`src/rtl/vec_mult_pkg.sv`:
```
// Shared types and widths for the vector-multiplier datapath.
// Holds default sizes, derived-width helpers and the accumulator FSM states.
package vec_mult_pkg;

  localparam int VM_N       = 8;
  localparam int VM_MAX_LEN = 16;

  // Accumulator width: a full product plus enough headroom for MAX_LEN terms.
  function automatic int acc_w(input int n, input int max_len);
    return 2 * n + $clog2(max_len);
  endfunction

  // Element-count width: must be able to represent MAX_LEN itself.
  function automatic int cnt_w(input int max_len);
    return $clog2(max_len + 1);
  endfunction

  typedef enum logic [1:0] {
    IDLE  = 2'd0,
    ACCUM = 2'd1,
    DONE  = 2'd2
  } acc_state_t;

endpackage

```
`src/rtl/vec_dot_acc.sv`:
```
// Dot-product accumulator stage fed by the array multiplier.
// Sums a product stream per vector; result on a valid/ready port.
module vec_dot_acc
  import vec_mult_pkg::*;
#(
  parameter int N       = VM_N,
  parameter int MAX_LEN = VM_MAX_LEN,
  parameter int ACC_W   = acc_w(N, MAX_LEN),
  parameter int CNT_W   = cnt_w(MAX_LEN)
) (
  input  logic             clk,
  input  logic             rst,
  input  logic             in_valid,
  output logic             in_ready,
  input  logic [2*N-1:0]   in_p,
  input  logic             in_last,
  output logic             out_valid,
  input  logic             out_ready,
  output logic [ACC_W-1:0] out_sum,
  output logic [CNT_W-1:0] out_count,
  output logic             out_trunc
);

  acc_state_t state_q, state_d;

  logic [ACC_W-1:0] acc_q, acc_d;
  logic [CNT_W-1:0] cnt_q, cnt_d;

  logic             out_valid_q, out_valid_d;
  logic [ACC_W-1:0] out_sum_q, out_sum_d;
  logic [CNT_W-1:0] out_count_q, out_count_d;
  logic             out_trunc_q, out_trunc_d;

  logic             take;
  logic             first;
  logic             hs;
  logic [ACC_W-1:0] acc_nxt;
  logic [CNT_W-1:0] cnt_nxt;
  logic             at_max;
  logic             term;

  // Beat acceptance and per-beat arithmetic.
  always_comb begin
    in_ready = ~rst & (~out_valid_q | out_ready);
    take     = in_valid & in_ready;
    hs       = out_valid_q & out_ready;
    first    = (state_q != ACCUM);
    acc_nxt  = (first ? '0 : acc_q) + ACC_W'(in_p);
    cnt_nxt  = first ? CNT_W'(1) : cnt_q + CNT_W'(1);
    at_max   = (cnt_nxt == CNT_W'(MAX_LEN));
    term     = in_last | at_max;
  end

  // Next-state logic for FSM, running sum and result register.
  always_comb begin
    state_d     = state_q;
    acc_d       = acc_q;
    cnt_d       = cnt_q;
    out_valid_d = out_valid_q;
    out_sum_d   = out_sum_q;
    out_count_d = out_count_q;
    out_trunc_d = out_trunc_q;

    if (take) begin
      acc_d = acc_nxt;
      cnt_d = cnt_nxt;
    end

    unique case (state_q)
      IDLE: begin
        if (take) state_d = term ? DONE : ACCUM;
      end
      ACCUM: begin
        if (take && term) state_d = DONE;
      end
      DONE: begin
        if (hs) begin
          if (take) state_d = term ? DONE : ACCUM;
          else      state_d = IDLE;
        end
      end
      default: state_d = IDLE;
    endcase

    if (hs) out_valid_d = 1'b0;

    if (take && term) begin
      out_valid_d = 1'b1;
      out_sum_d   = acc_nxt;
      out_count_d = cnt_nxt;
      out_trunc_d = at_max & ~in_last;
    end
  end

  // State, accumulator and result registers with sync reset.
  always_ff @(posedge clk) begin
    if (rst) begin
      state_q     <= IDLE;
      acc_q       <= '0;
      cnt_q       <= '0;
      out_valid_q <= 1'b0;
      out_sum_q   <= '0;
      out_count_q <= '0;
      out_trunc_q <= 1'b0;
    end else begin
      state_q     <= state_d;
      acc_q       <= acc_d;
      cnt_q       <= cnt_d;
      out_valid_q <= out_valid_d;
      out_sum_q   <= out_sum_d;
      out_count_q <= out_count_d;
      out_trunc_q <= out_trunc_d;
    end
  end

  assign out_valid = out_valid_q;
  assign out_sum   = out_sum_q;
  assign out_count = out_count_q;
  assign out_trunc = out_trunc_q;

endmodule
```
`config.mk`:
```
export PLATFORM = asap7
export DESIGN_NAME = vec_dot_acc
export DESIGN_NICKNAME = d
export VERILOG_FILES = /design/src/rtl/vec_mult_pkg.sv /design/src/rtl/vec_dot_acc.sv
export SDC_FILE = /design/constraint.sdc
export NUM_CORES = 1
export LEC_CHECK = 0
export ABC_AREA = 1
export BUFFER_PORTS_ARGS = -buffer_cell BUFx2_ASAP7_75t_R
export CAP_MARGIN = 20
export CORE_UTILIZATION = 52
export CORNER = TC
export CTS_CLUSTER_DIAMETER = 10
export DETAILED_ROUTE_END_ITERATION = 7
export GPL_ROUTABILITY_DRIVEN = 0
export PLACE_DENSITY_LB_ADDON = 0.25
export SLEW_MARGIN = 20
export SYNTH_ARGS = -nofsm -noshare
export SYNTH_HDL_FRONTEND = slang
export SYNTH_SLANG_ARGS = --single-unit
```
`constraint.sdc`:
```
# times in ps, capacitances in fF
create_clock -name clk -period 570 [get_ports clk]
set_input_delay 28.5 -clock clk [delete_from_list [all_inputs] [get_ports clk]]
set_output_delay 28.5 -clock clk [all_outputs]
set_load 2 [all_outputs]
```
# == Word level (Yosys, flattened, before mapping) ==
# Index checks and enable logic that the tools add are counted.
# totals
reg_bits,54
word_cells,39
# op_classes
eq_ne,7
n_bitwise,9
n_reduce_logical,4
addsub,2
n_mux,10
# op_table
op,count
20-bit by 16-bit adder with 20-bit output,1
20-bit two-way mux,1
2-bit two-way mux,5
2-bit inequality test (second input constant),3
2-bit case mux with 3 select lines,1
5-bit by 1-bit adder with 5-bit output (second input constant),1
5-bit equality test (second input constant),1
5-bit two-way mux,1
1-bit AND,4
1-bit NOT,3
3-bit AND reduction,1
2-bit by 1-bit equality test with 1-bit output (second input constant),1
2-bit equality test (second input constant),1
2-bit zero test,1
1-bit two-way mux,2
2-bit by 1-bit inequality test with 1-bit output (second input constant),1
1-bit OR,2
2-bit nonzero test,1
1-bit logical AND,1

# == Depth between registers and ports, before layout ==
# Gate-level depths: netlist (run 1).
# depth
ltp_word,8
ltp_mapped,17

# == Worst setup path before layout (run 1) ==
# No wires, ideal clock.
# synth_path
path_kind,reg-to-reg
start,register state_q[1]
end,"register out_sum_q[12], in the netlist out_sum[12]"
t_required_ps,549.2
path_buffers,1
setup_slack_ps,180.8
path_stages_with_launch,15
t_arrival_ps,368.5
cell_sequence,DFFHQNx1 > NAND2x2 > BUFx6f > NOR2x1 > NAND2x1 > INVx1 > FAx1 > INVx1 > NAND3x1 > OAI21x1 > INVx1 > OAI21x1 > AOI21x1 > XNOR2x2 > AOI21x1
# synth_via
elab_chain_cells,5
elab_cells_between_ends,7
# synth_lines
element,line,text
"start, declared",vec_dot_acc.sv:24,"acc_state_t state_q, state_d;"
"start signal, assigned",vec_dot_acc.sv:106,state_q <= state_d;
2-bit by 1-bit inequality test with 1-bit output (*),vec_dot_acc.sv:47,first = (state_q != ACCUM);
"parallel branches: the longest is 4 deep, another holds 20-bit by 16-bit adder with 20-bit output",n/a,
"end signal, assigned",vec_dot_acc.sv:110,out_sum_q <= out_sum_d;
"end, declared",vec_dot_acc.sv:30,"logic [ACC_W-1:0] out_sum_q, out_sum_d;"
# Mark *: on every way between the ends.
# A chain may end at the register's enable or synchronous reset.

# == Worst setup path after layout (run 1) ==
# layout_path
start,register state_q[0]
end,"register out_sum_q[14], in the netlist out_sum[14]"
# Same word-level chain as after synthesis.

==> results of run 1 <==
[worst max-delay path: stages (launching register included)]
cell	delay (ps)
DFFHQNx1	102
INVx2	21
NAND2x2	43
NOR2x1	31
NAND2x1	23
INVx1	17
FAx1	33
INVx1	18
NAND3x1	19
OAI21x1	19
AOI21x1	21
OAI21x1	23
AOI21x1	17
XOR2x2	31
AOI21x1	13
[registers in the layout (all words and copies together) (netlist names)]
signal	flops
acc_q	20
cnt_q	5
out_count	5
out_sum	20
out_trunc	1
out_valid	1
state_q	2
[synth_stat cells (2+ instances only)]
cell,count,area share
NAND2x1,21,0.035
OR3x1,12,0.020
AND3x1,11,0.019
BUFx2,9,0.013
NAND2x2,10,0.028
AND3x4,3,0.012
AO21x1,41,0.069
BUFx3,3,0.0051
OA21x2,19,0.037
AO32x1,5,0.011
NAND3x2,2,0.011
AOI21x1,48,0.11
XNOR2x2,6,0.019
OA211x2,4,0.0090
OAI21x1,20,0.045
NOR3x1,2,0.0062
AO21x2,4,0.0079
AND2x2,3,0.0051
NOR2x2,6,0.017
OAI22x1,11,0.031
INVx1,76,0.064
AND2x4,3,0.0084
NOR2x1,18,0.030
INVx2,7,0.0079
XOR2x2,13,0.040
BUFx6f,3,0.0084
DFFHQNx1,54,0.30
[final timing paths]
kind / slack (ps) / startpoint / to
hold / removal: 7 / in_p[1] / out_sum[1]
setup reg to reg: 120 / state_q[0] / out_sum[14]
setup / recovery: 120 / state_q[0] / out_sum[14]
hold reg to reg: 51 / out_count[4] / out_count[4]
[final cells by class]
cell class	count	area, sq um	area share
inverters	85	3.91	0.0687
well taps	72	2.10	0.0369
clock inverters	2	0.204	0.00359
repair buffers	53	3.89	0.0685
multi-input cells	268	30.5	0.537
clock buffers	6	0.481	0.00846
flip-flops and latches	54	15.7	0.277
[per-layer routing]
layer / up-vias / track usage
M1: 1461 / -
M2: 1901 / 0.189
M3: 157 / 0.166
M4: 36 / 0.0187
M5: 0 / 0.0269
M6: 0 / 0
M7: - / 0
[cells by family after synthesis]
logic type,Yosys count,synth area share
buf+inv,101,0.107
xor+xnor,21,0.0656
fa+ha+maj,1,0.00394
simple gates,93,0.198
compound gates,153,0.322
flops,54,0.304
[power breakdown]
| group | switching (W) | internal (W) | leakage (nW) |
|---|---|---|---|
| sequential | 0.00000572 | 0.000120 | 12.1 |
| combinational | 0.0000360 | 0.0000236 | 36.0 |
| clock | 0.0000396 | 0.0000147 | 0.733 |
| total | 0.0000813 | 0.000158 | 48.8 |
[per-stage QoR]
step	util	std cells	cell area [sq um]	total power, W	setup slack (ps)
3_3_place_gp	0.579	529	56.0	0.000190	138
2_1_floorplan	-	423	51.8	0.000181	181
6_report	0.589	540	56.9	0.000240	120
5_1_grt	0.589	540	56.9	0.000247	96.5
4_1_cts	0.588	539	56.8	0.000240	117
3_5_place_dp	0.579	529	56.0	0.000190	129
==> impl_metrics.toml, run 1 <==
[run_status]
status = "completed"

[layout]
drive_gt1_frac = 0.306
final_common_cell = "INVx1"
area_growth_pct = 9.77
nets = 489
antenna_cells = 0
final.fill_count = 541
final_cell_mix = "76 x INVx1, 56 x BUFx2, 54 x DFFHQNx1, 48 x AOI21x1, 41 x AO21x1"

[sta]
fmax_ghz = 2.22
setup_viol = 0
period_share = 0.789
layout_min_cycle_time_ps = 450
holdWs_ps = 6.78
worst_pin_slew_ps = 157
fin_tns_setup_ps = 0
slew_headroom = 0.510
fin_worst_skew_ps = 6.98
rsz0062_at_grt = "no"
slew_violations = 0
hold_viol = 0

[global_routing]
grt-ovfl-total = 0
grt_usage = 0.0826
grt_max_degree = 31
grt_pass1_wl_mm = 1.59
grt_pass1_vias = 3460

[route]
num_vias = 3555
dr_wl_m3_microns = 459
routed_via_density = 6.58
drc = 0
wirelength_microns = 940
drtIter0Drc = 57
wire_per_inst_microns = 1.74
m2Wirelength_microns = 378
route.m4.wl_microns = 71
top_layer = "M5"
final_antenna_net_count = 0
dr.pass1.iters = 4

[synth]
netlist_area_sq_um = 51.8
syn_nets = 445
async_flop_share = 0
yosysSeqAreaShare = 0.304
syn-instance-count = 423
ys_types = 36
syn_area_per_cell_sq_um = 0.122
synth_top_flop_cell = "DFFHQNx1"
ys_ff_latch = 54
yosysWarnings = 1

[pwr]
p_leak_nw = 48.8
vdd_drop_max_mv = 1.21
power_density_mw_per_mm2 = 4210

[clocking]
clkSinkCount = 54
htree_levels = 2
cts_setup_buffers = 0
cts_resized = 0
clock_latency_ps = 63
cts_buffers = 5
clk_path_buf_depth = 2
cts_tree = "done"
clockRootBuffer = "BUFx2"
clk_pin_slew_worst_paths_ps = 53
cts_hold_buf = 2

[setup_path]
cp.required_ps = 617
critical_path_peak_fanout = 15
worstPathArrival_ps = 497
worstRegToRegCells = 14
cp-end-kind = "flip-flop"
worstSetupStartpointType = "flip-flop"
critPathKind = "reg2reg"

[hold_path]
min_path_cells = 3
hp-class = "in2reg"

[job]
cap_viol_max_count = 0

[floorplan]
initial_core_util = 0.536
rows = 36
die_area_sq_um = 144
core_sq_um = 96.6
die_w_microns = 12.0
dieHeight_microns = 12.0
num_io_pins = 49

[place]
dp_hpwl_microns = 707
io_buffer_count = 48
Power figures use the tool's default switching activity.
==> run 2, diff against run 1 <==
--- a/config.mk
+++ b/config.mk
@@ -5,7 +5,7 @@
 export SDC_FILE = /design/constraint.sdc
 export NUM_CORES = 1
 export LEC_CHECK = 0
-export ABC_AREA = 1
+export ABC_AREA = 0
 export BUFFER_PORTS_ARGS = -buffer_cell BUFx2_ASAP7_75t_R
 export CAP_MARGIN = 20
 export CORE_UTILIZATION = 52
==> constraint.sdc (replaced) <==
# times in ps, capacitances in fF
create_clock -name clk -period 390 [get_ports clk]
set_input_delay 19.5 -clock clk [delete_from_list [all_inputs] [get_ports clk]]
set_output_delay 19.5 -clock clk [all_outputs]
set_load 2 [all_outputs]
==> run 2 against run 1 <==
Effect of this change:
- clock-buffer cell count shrank 1
- clock power grew 66%
- critical path depth is 4 lower
- maximum frequency rose by 17%
- first-iteration DRC count rose by 63%
- synthesized cell count up 28%
- utilization increased by 0.55 points
- sequential power increased by 52%
- clock skew down 1.0 ps
- worst hold slack got worse by 4.7 ps
- combinational power is 130% higher
==> impl_metrics.toml, run 2 <==
[route]
route.m4.wl_microns = 122
routed_via_density = 7.60
drtIter0Drc = 93
wire_per_inst_microns = 2.07
dr_wl_m3_microns = 687
m2Wirelength_microns = 541
num_vias = 5082
dr.pass1.iters = 4
drc = 0
final_antenna_net_count = 0
top_layer = "M5"
wirelength_mm = 1.38

[setup_path]
critical_path_peak_fanout = 16
cp-end-kind = "flip-flop"
worstPathArrival_ps = 435
crit_buf_inv = 3
crit_family = "simple AND/OR/NAND/NOR gates"
worstRegToRegCells = 10
critPathKind = "reg2reg"
worstSetupStartpointType = "flip-flop"
critPathSlowestCell = "DFFHQNx1"
cp.required_ps = 441
cp_slowest_stage_delay_ps = 63
worst-path-stages = 10
worstPathCellList = "INVx2, BUFx3, BUFx4f, AND5x1, OR4x1, AND2x2, AO221x1, OA211x2, OR5x1, NAND3x1"

[global_routing]
grt_usage = 0.0972
grt_pass1_wl_mm = 2.24
grt_pass1_vias = 4678
grt-ovfl-total = 0
grt_max_degree = 28

[layout]
drive_gt1_frac = 0.421
nets = 610
antenna_cells = 0
area_growth_pct = 10.6
fin_cells = 669
final_cell_mix = "73 x INVx1, 54 x DFFHQNx1, 53 x BUFx2, 42 x AND2x2, 33 x NAND2x1"
final_common_cell = "INVx1"
final.fill_count = 660

[hold_path]
min_path_cells = 3
hp-class = "in2reg"

[synth]
netlist_top_cells_area = "DFFHQNx1 25%, AND2x2 5.9%, OA211x2 5.4%, INVx1 5.0%, NAND2x1 4.6%"
synth_top_flop_cell = "DFFHQNx1"
netlist_area_sq_um = 64.2
syn_nets = 562
syn-instance-count = 540
synth_most_common_cell = "INVx1"
synth_top_area_share = 0.245
ys_ff_latch = 54
ys_types = 42
yosysWarnings = 1
syn_area_per_cell_sq_um = 0.119
netlist_top_cells_count = "73 x INVx1, 54 x DFFHQNx1, 43 x AND2x2"
synth_top_area_cell = "DFFHQNx1"
async_flop_share = 0
yosysSeqAreaShare = 0.245

[pwr]
power_density_mw_per_mm2 = 5880
p_leak_nw = 62.8
vdd_drop_max_mv = 3.94
p_total_w = 0.000418

[sta]
slew_violations = 0
hold_viol = 0
fmax_ghz = 2.60
layout_min_cycle_time_ps = 384
setup_viol = 0
slew_headroom = 0.588
period_share = 0.985
holdWs_ps = 2.06
rsz0062_at_grt = "yes"
worst_pin_slew_ps = 132
fin_worst_skew_ps = 5.93

[job]
cap_viol_max_count = 0

[clocking]
clkSinkCount = 54
cts_tree = "done"
clockRootBuffer = "BUFx4"
cts_buffers = 5
clk_path_buf_depth = 2
clk_pin_slew_worst_paths_ps = 35
htree_levels = 2
clock_latency_ps = 65

[place]
place_inst = 653
dp_hpwl_mm = 1.02
io_buffer_count = 48

[floorplan]
dieHeight_microns = 13.1
num_io_pins = 49
die_area_sq_um = 172
rows = 40
core_sq_um = 120
initial_core_util = 0.537
die_w_microns = 13.1

[run_status]
status = "completed"
-- run 2: changes by cell type after synthesis, moves of 13 or more --
cell	change
OR4x1	+14
BUFx2	+20
AND2x2	+40
OA211x2	+26
NAND2x1	+13
AOI21x1	-44
-- run 2: cell type report --
type	instances	area [sq um]	area share
clock buffers	5	0.510	0.00718
clock inverters	3	0.496	0.00698
inverters	75	3.35	0.0472
multi-input cells	373	42.3	0.595
flip-flops and latches	54	15.7	0.222
well taps	80	2.33	0.0328
repair buffers	79	6.34	0.0893
-- run 2: timing repair --
item,in CTS,in global routing
hold endpoints to repair,6,0
pin swaps,6,4
hold buffers,5,0
gates resized for setup,1,2
setup buffers,1,2
endpoints found under the setup margin,2,8
-- run 2: layer usage --
layer | up-vias | GRT usage
M7 | - | 0
M6 | 0 | 0
M5 | 0 | 0.0186
M4 | 34 | 0.0269
M3 | 287 | 0.200
M2 | 2772 | 0.225
M1 | 1989 | -
-- run 2: final timing paths --
kind,from,end,slack [ps]
setup / recovery,state_q[0],out_sum[14],6
hold / removal,in_p[0],acc_q[0],2
setup reg to reg,state_q[0],out_sum[14],6
hold reg to reg,acc_q[19],acc_q[19],56
-- run 2: cell families (layout without fill, tap and decap cells) --
group	count (synthesis)	in the layout	share of synthesized area
fa+ha+maj	9	9	0.0195
flops	54	54	0.245
simple gates	176	176	0.257
buf+inv	113	162	0.100
xor+xnor	30	30	0.0754
compound gates	158	158	0.302
-- run 2: where the power goes --
part	switching (W)	total, W	internal, W
combinational	0.0000705	0.000137	0.0000670
sequential	0.0000125	0.000191	0.000178
clock	0.0000617	0.0000899	0.0000282
-- run 2: tightest hold or removal path: cells and delay by family --
family	cells	cell delay, ps
buffers and inverters	2	39
AOI/OAI and AO/OA	1	26
-- run 2: metrics by stage --
step	TNS (ps)	instance area [sq um]	util	setup slack (ps)
after detailed placement	0	69.3	0.579	1.17
after CTS	0	70.8	0.592	0.768
after global routing	-3.43	71.0	0.594	-3.43
final	0	71.0	0.594	5.90
after global placement	0	69.3	0.579	7.45
after floorplan	-714	64.7	-	-78.8
==> run 3, diff against run 2 <==
--- a/config.mk
+++ b/config.mk
@@ -13,7 +13,7 @@
 export CTS_CLUSTER_DIAMETER = 10
 export DETAILED_ROUTE_END_ITERATION = 7
 export GPL_ROUTABILITY_DRIVEN = 0
-export PLACE_DENSITY_LB_ADDON = 0.25
+export PLACE_DENSITY = 0.82
 export SLEW_MARGIN = 20
 export SYNTH_ARGS = -nofsm -noshare
 export SYNTH_HDL_FRONTEND = slang
==> run 3 against run 2 <==
Effect of this change:
- wire length increased by 0.14%
- maximum frequency decreased by 1.1%
- sequential cell count unchanged
- clock power increased by 28%
- highest routed layer unchanged
==> impl_metrics.toml, run 3 (synthesized netlist as in run 2, its figures left out) <==
[floorplan]
rows = 40
num_io_pins = 49
initial_core_util = 0.537
die_area_sq_um = 172
dieHeight_microns = 13.1
die_w_microns = 13.1
core_sq_um = 120

[setup_path]
critical_path_peak_fanout = 4
cp-end-kind = "flip-flop"
cp.required_ps = 451
worstPathArrival_ps = 449
critPathKind = "reg2reg"
worstSetupStartpointType = "flip-flop"

[sta]
hold_viol = 0
rsz0062_at_grt = "yes"
period_share = 0.995
slew_headroom = 0.688
fin_worst_skew_ps = 5.96
layout_setup_ws_ps = 1.82
worst_pin_slew_ps = 100
layout_min_cycle_time_ps = 388
setup_viol = 0
fmax_ghz = 2.58
slew_violations = 0

[clocking]
clkSinkCount = 54
htree_levels = 2
clk_path_buf_depth = 2
cts_tree = "done"
clockRootBuffer = "BUFx4"
clock_latency_ps = 64
cts_buffers = 5
clk_pin_slew_worst_paths_ps = 32

[layout]
multi_input_area_sq_um = 42.2
final_cell_mix = "73 x INVx1, 54 x DFFHQNx1, 53 x BUFx2, 42 x AND2x2, 34 x NAND2x1"
final.fill_count = 644
seq_area_sq_um = 15.7
antenna_cells = 0
stdcell_area_sq_um = 71.6
nets = 614
final_common_cell = "INVx1"
fin_cells = 673
area_growth_pct = 11.5
drive_gt1_frac = 0.423

[route]
routed_via_density = 7.55
drc = 0
drtIter0Drc = 136
wire_per_inst_microns = 2.06
dr.pass1.iters = 4
num_vias = 5079
route.m4.wl_microns = 141
wirelength_mm = 1.38
final_antenna_net_count = 0
m2Wirelength_microns = 511
dr_wl_m3_microns = 702

[place]
placed_area_sq_um = 69.4
place_ws_ps = -0.842
io_buffer_count = 48
place_inst = 654
dp_hpwl_mm = 1.02

[run_status]
status = "completed"

[pwr]
vdd_drop_max_mv = 4.14
p_total_w = 0.000444
p_leak_nw = 64.5
power_density_mw_per_mm2 = 6200

[job]
cap_viol_max_count = 0

[hold_path]
hp-class = "in2reg"

[global_routing]
grt_usage = 0.0964
grt_max_degree = 30
grt-ovfl-total = 0
grt_pass1_vias = 4735
grt_pass1_wl_mm = 2.23
==> run 3: path summary, 6_finish.rpt <==
kind                   start  cells after the start  slack [ps]         to
setup / recovery  state_q[0]                     11           2  acc_q[16]
hold reg to reg    acc_q[19]                      1          56  acc_q[19]
setup reg to reg  state_q[0]                     11           2  acc_q[16]
hold / removal       in_p[0]                      3           4   acc_q[0]
==> run 3: metal layers <==
metal | share of wire | up-vias | track usage
M1 | - | 1999 | -
M2 | 0.37 | 2722 | 0.218
M3 | 0.51 | 323 | 0.203
M4 | 0.10 | 35 | 0.0264
M5 | 0.021 | 0 | 0.0189
M6 | 0 | 0 | 0
M7 | 0 | - | 0
==> run 3: what timing repair did <==
item                                   4_1_cts  5_1_grt
setup buffers                                1        4
gates cloned                                 1        0
setup endpoints to repair                    3       13
gates resized for setup                      1        0
endpoints found under the hold margin        5        0
pin swaps                                    2        8
hold buffers                                 5        0
==> run 3: metrics by stage <==
step / util / TNS [ps] / hold WS (ps)
CTS: 0.596 / 0 / 2.52
finish: 0.599 / 0 / 3.97
floorplan: - / -714 / 28.9
detailed placement: 0.581 / -0.842 / 58.1
global placement: 0.581 / 0 / 55.8
global route: 0.599 / -43.1 / 0.280
==> run 3: final cells by class <==
class	count	share of cell area
sequential	54	0.220
inverter	75	0.0468
tap	80	0.0326
timing repair buffer	83	0.0949
clock buffer	7	0.0149
clock inverter	1	0.00163
multi-input combinational	373	0.589
==> run 3: power by group <==
| part | switching, W | leakage (nW) | internal [W] |
|---|---|---|---|
| Clock | 0.0000593 | 1.60 | 0.0000554 |
| Sequential | 0.0000124 | 12.1 | 0.000178 |
| Combinational | 0.0000709 | 50.8 | 0.0000678 |
==> run 3: worst max-delay path, cell delays in order, from the launching register on <==
cell and delay (ps):
DFFHQNx1 62, INVx2 18, AND2x4 21, AND3x4 27, FAx1 25, OR5x1 46
OA21x2 21, OAI22x1 19, AOI221x1 25, OR5x1 55, OA211x2 42, OA21x2 25
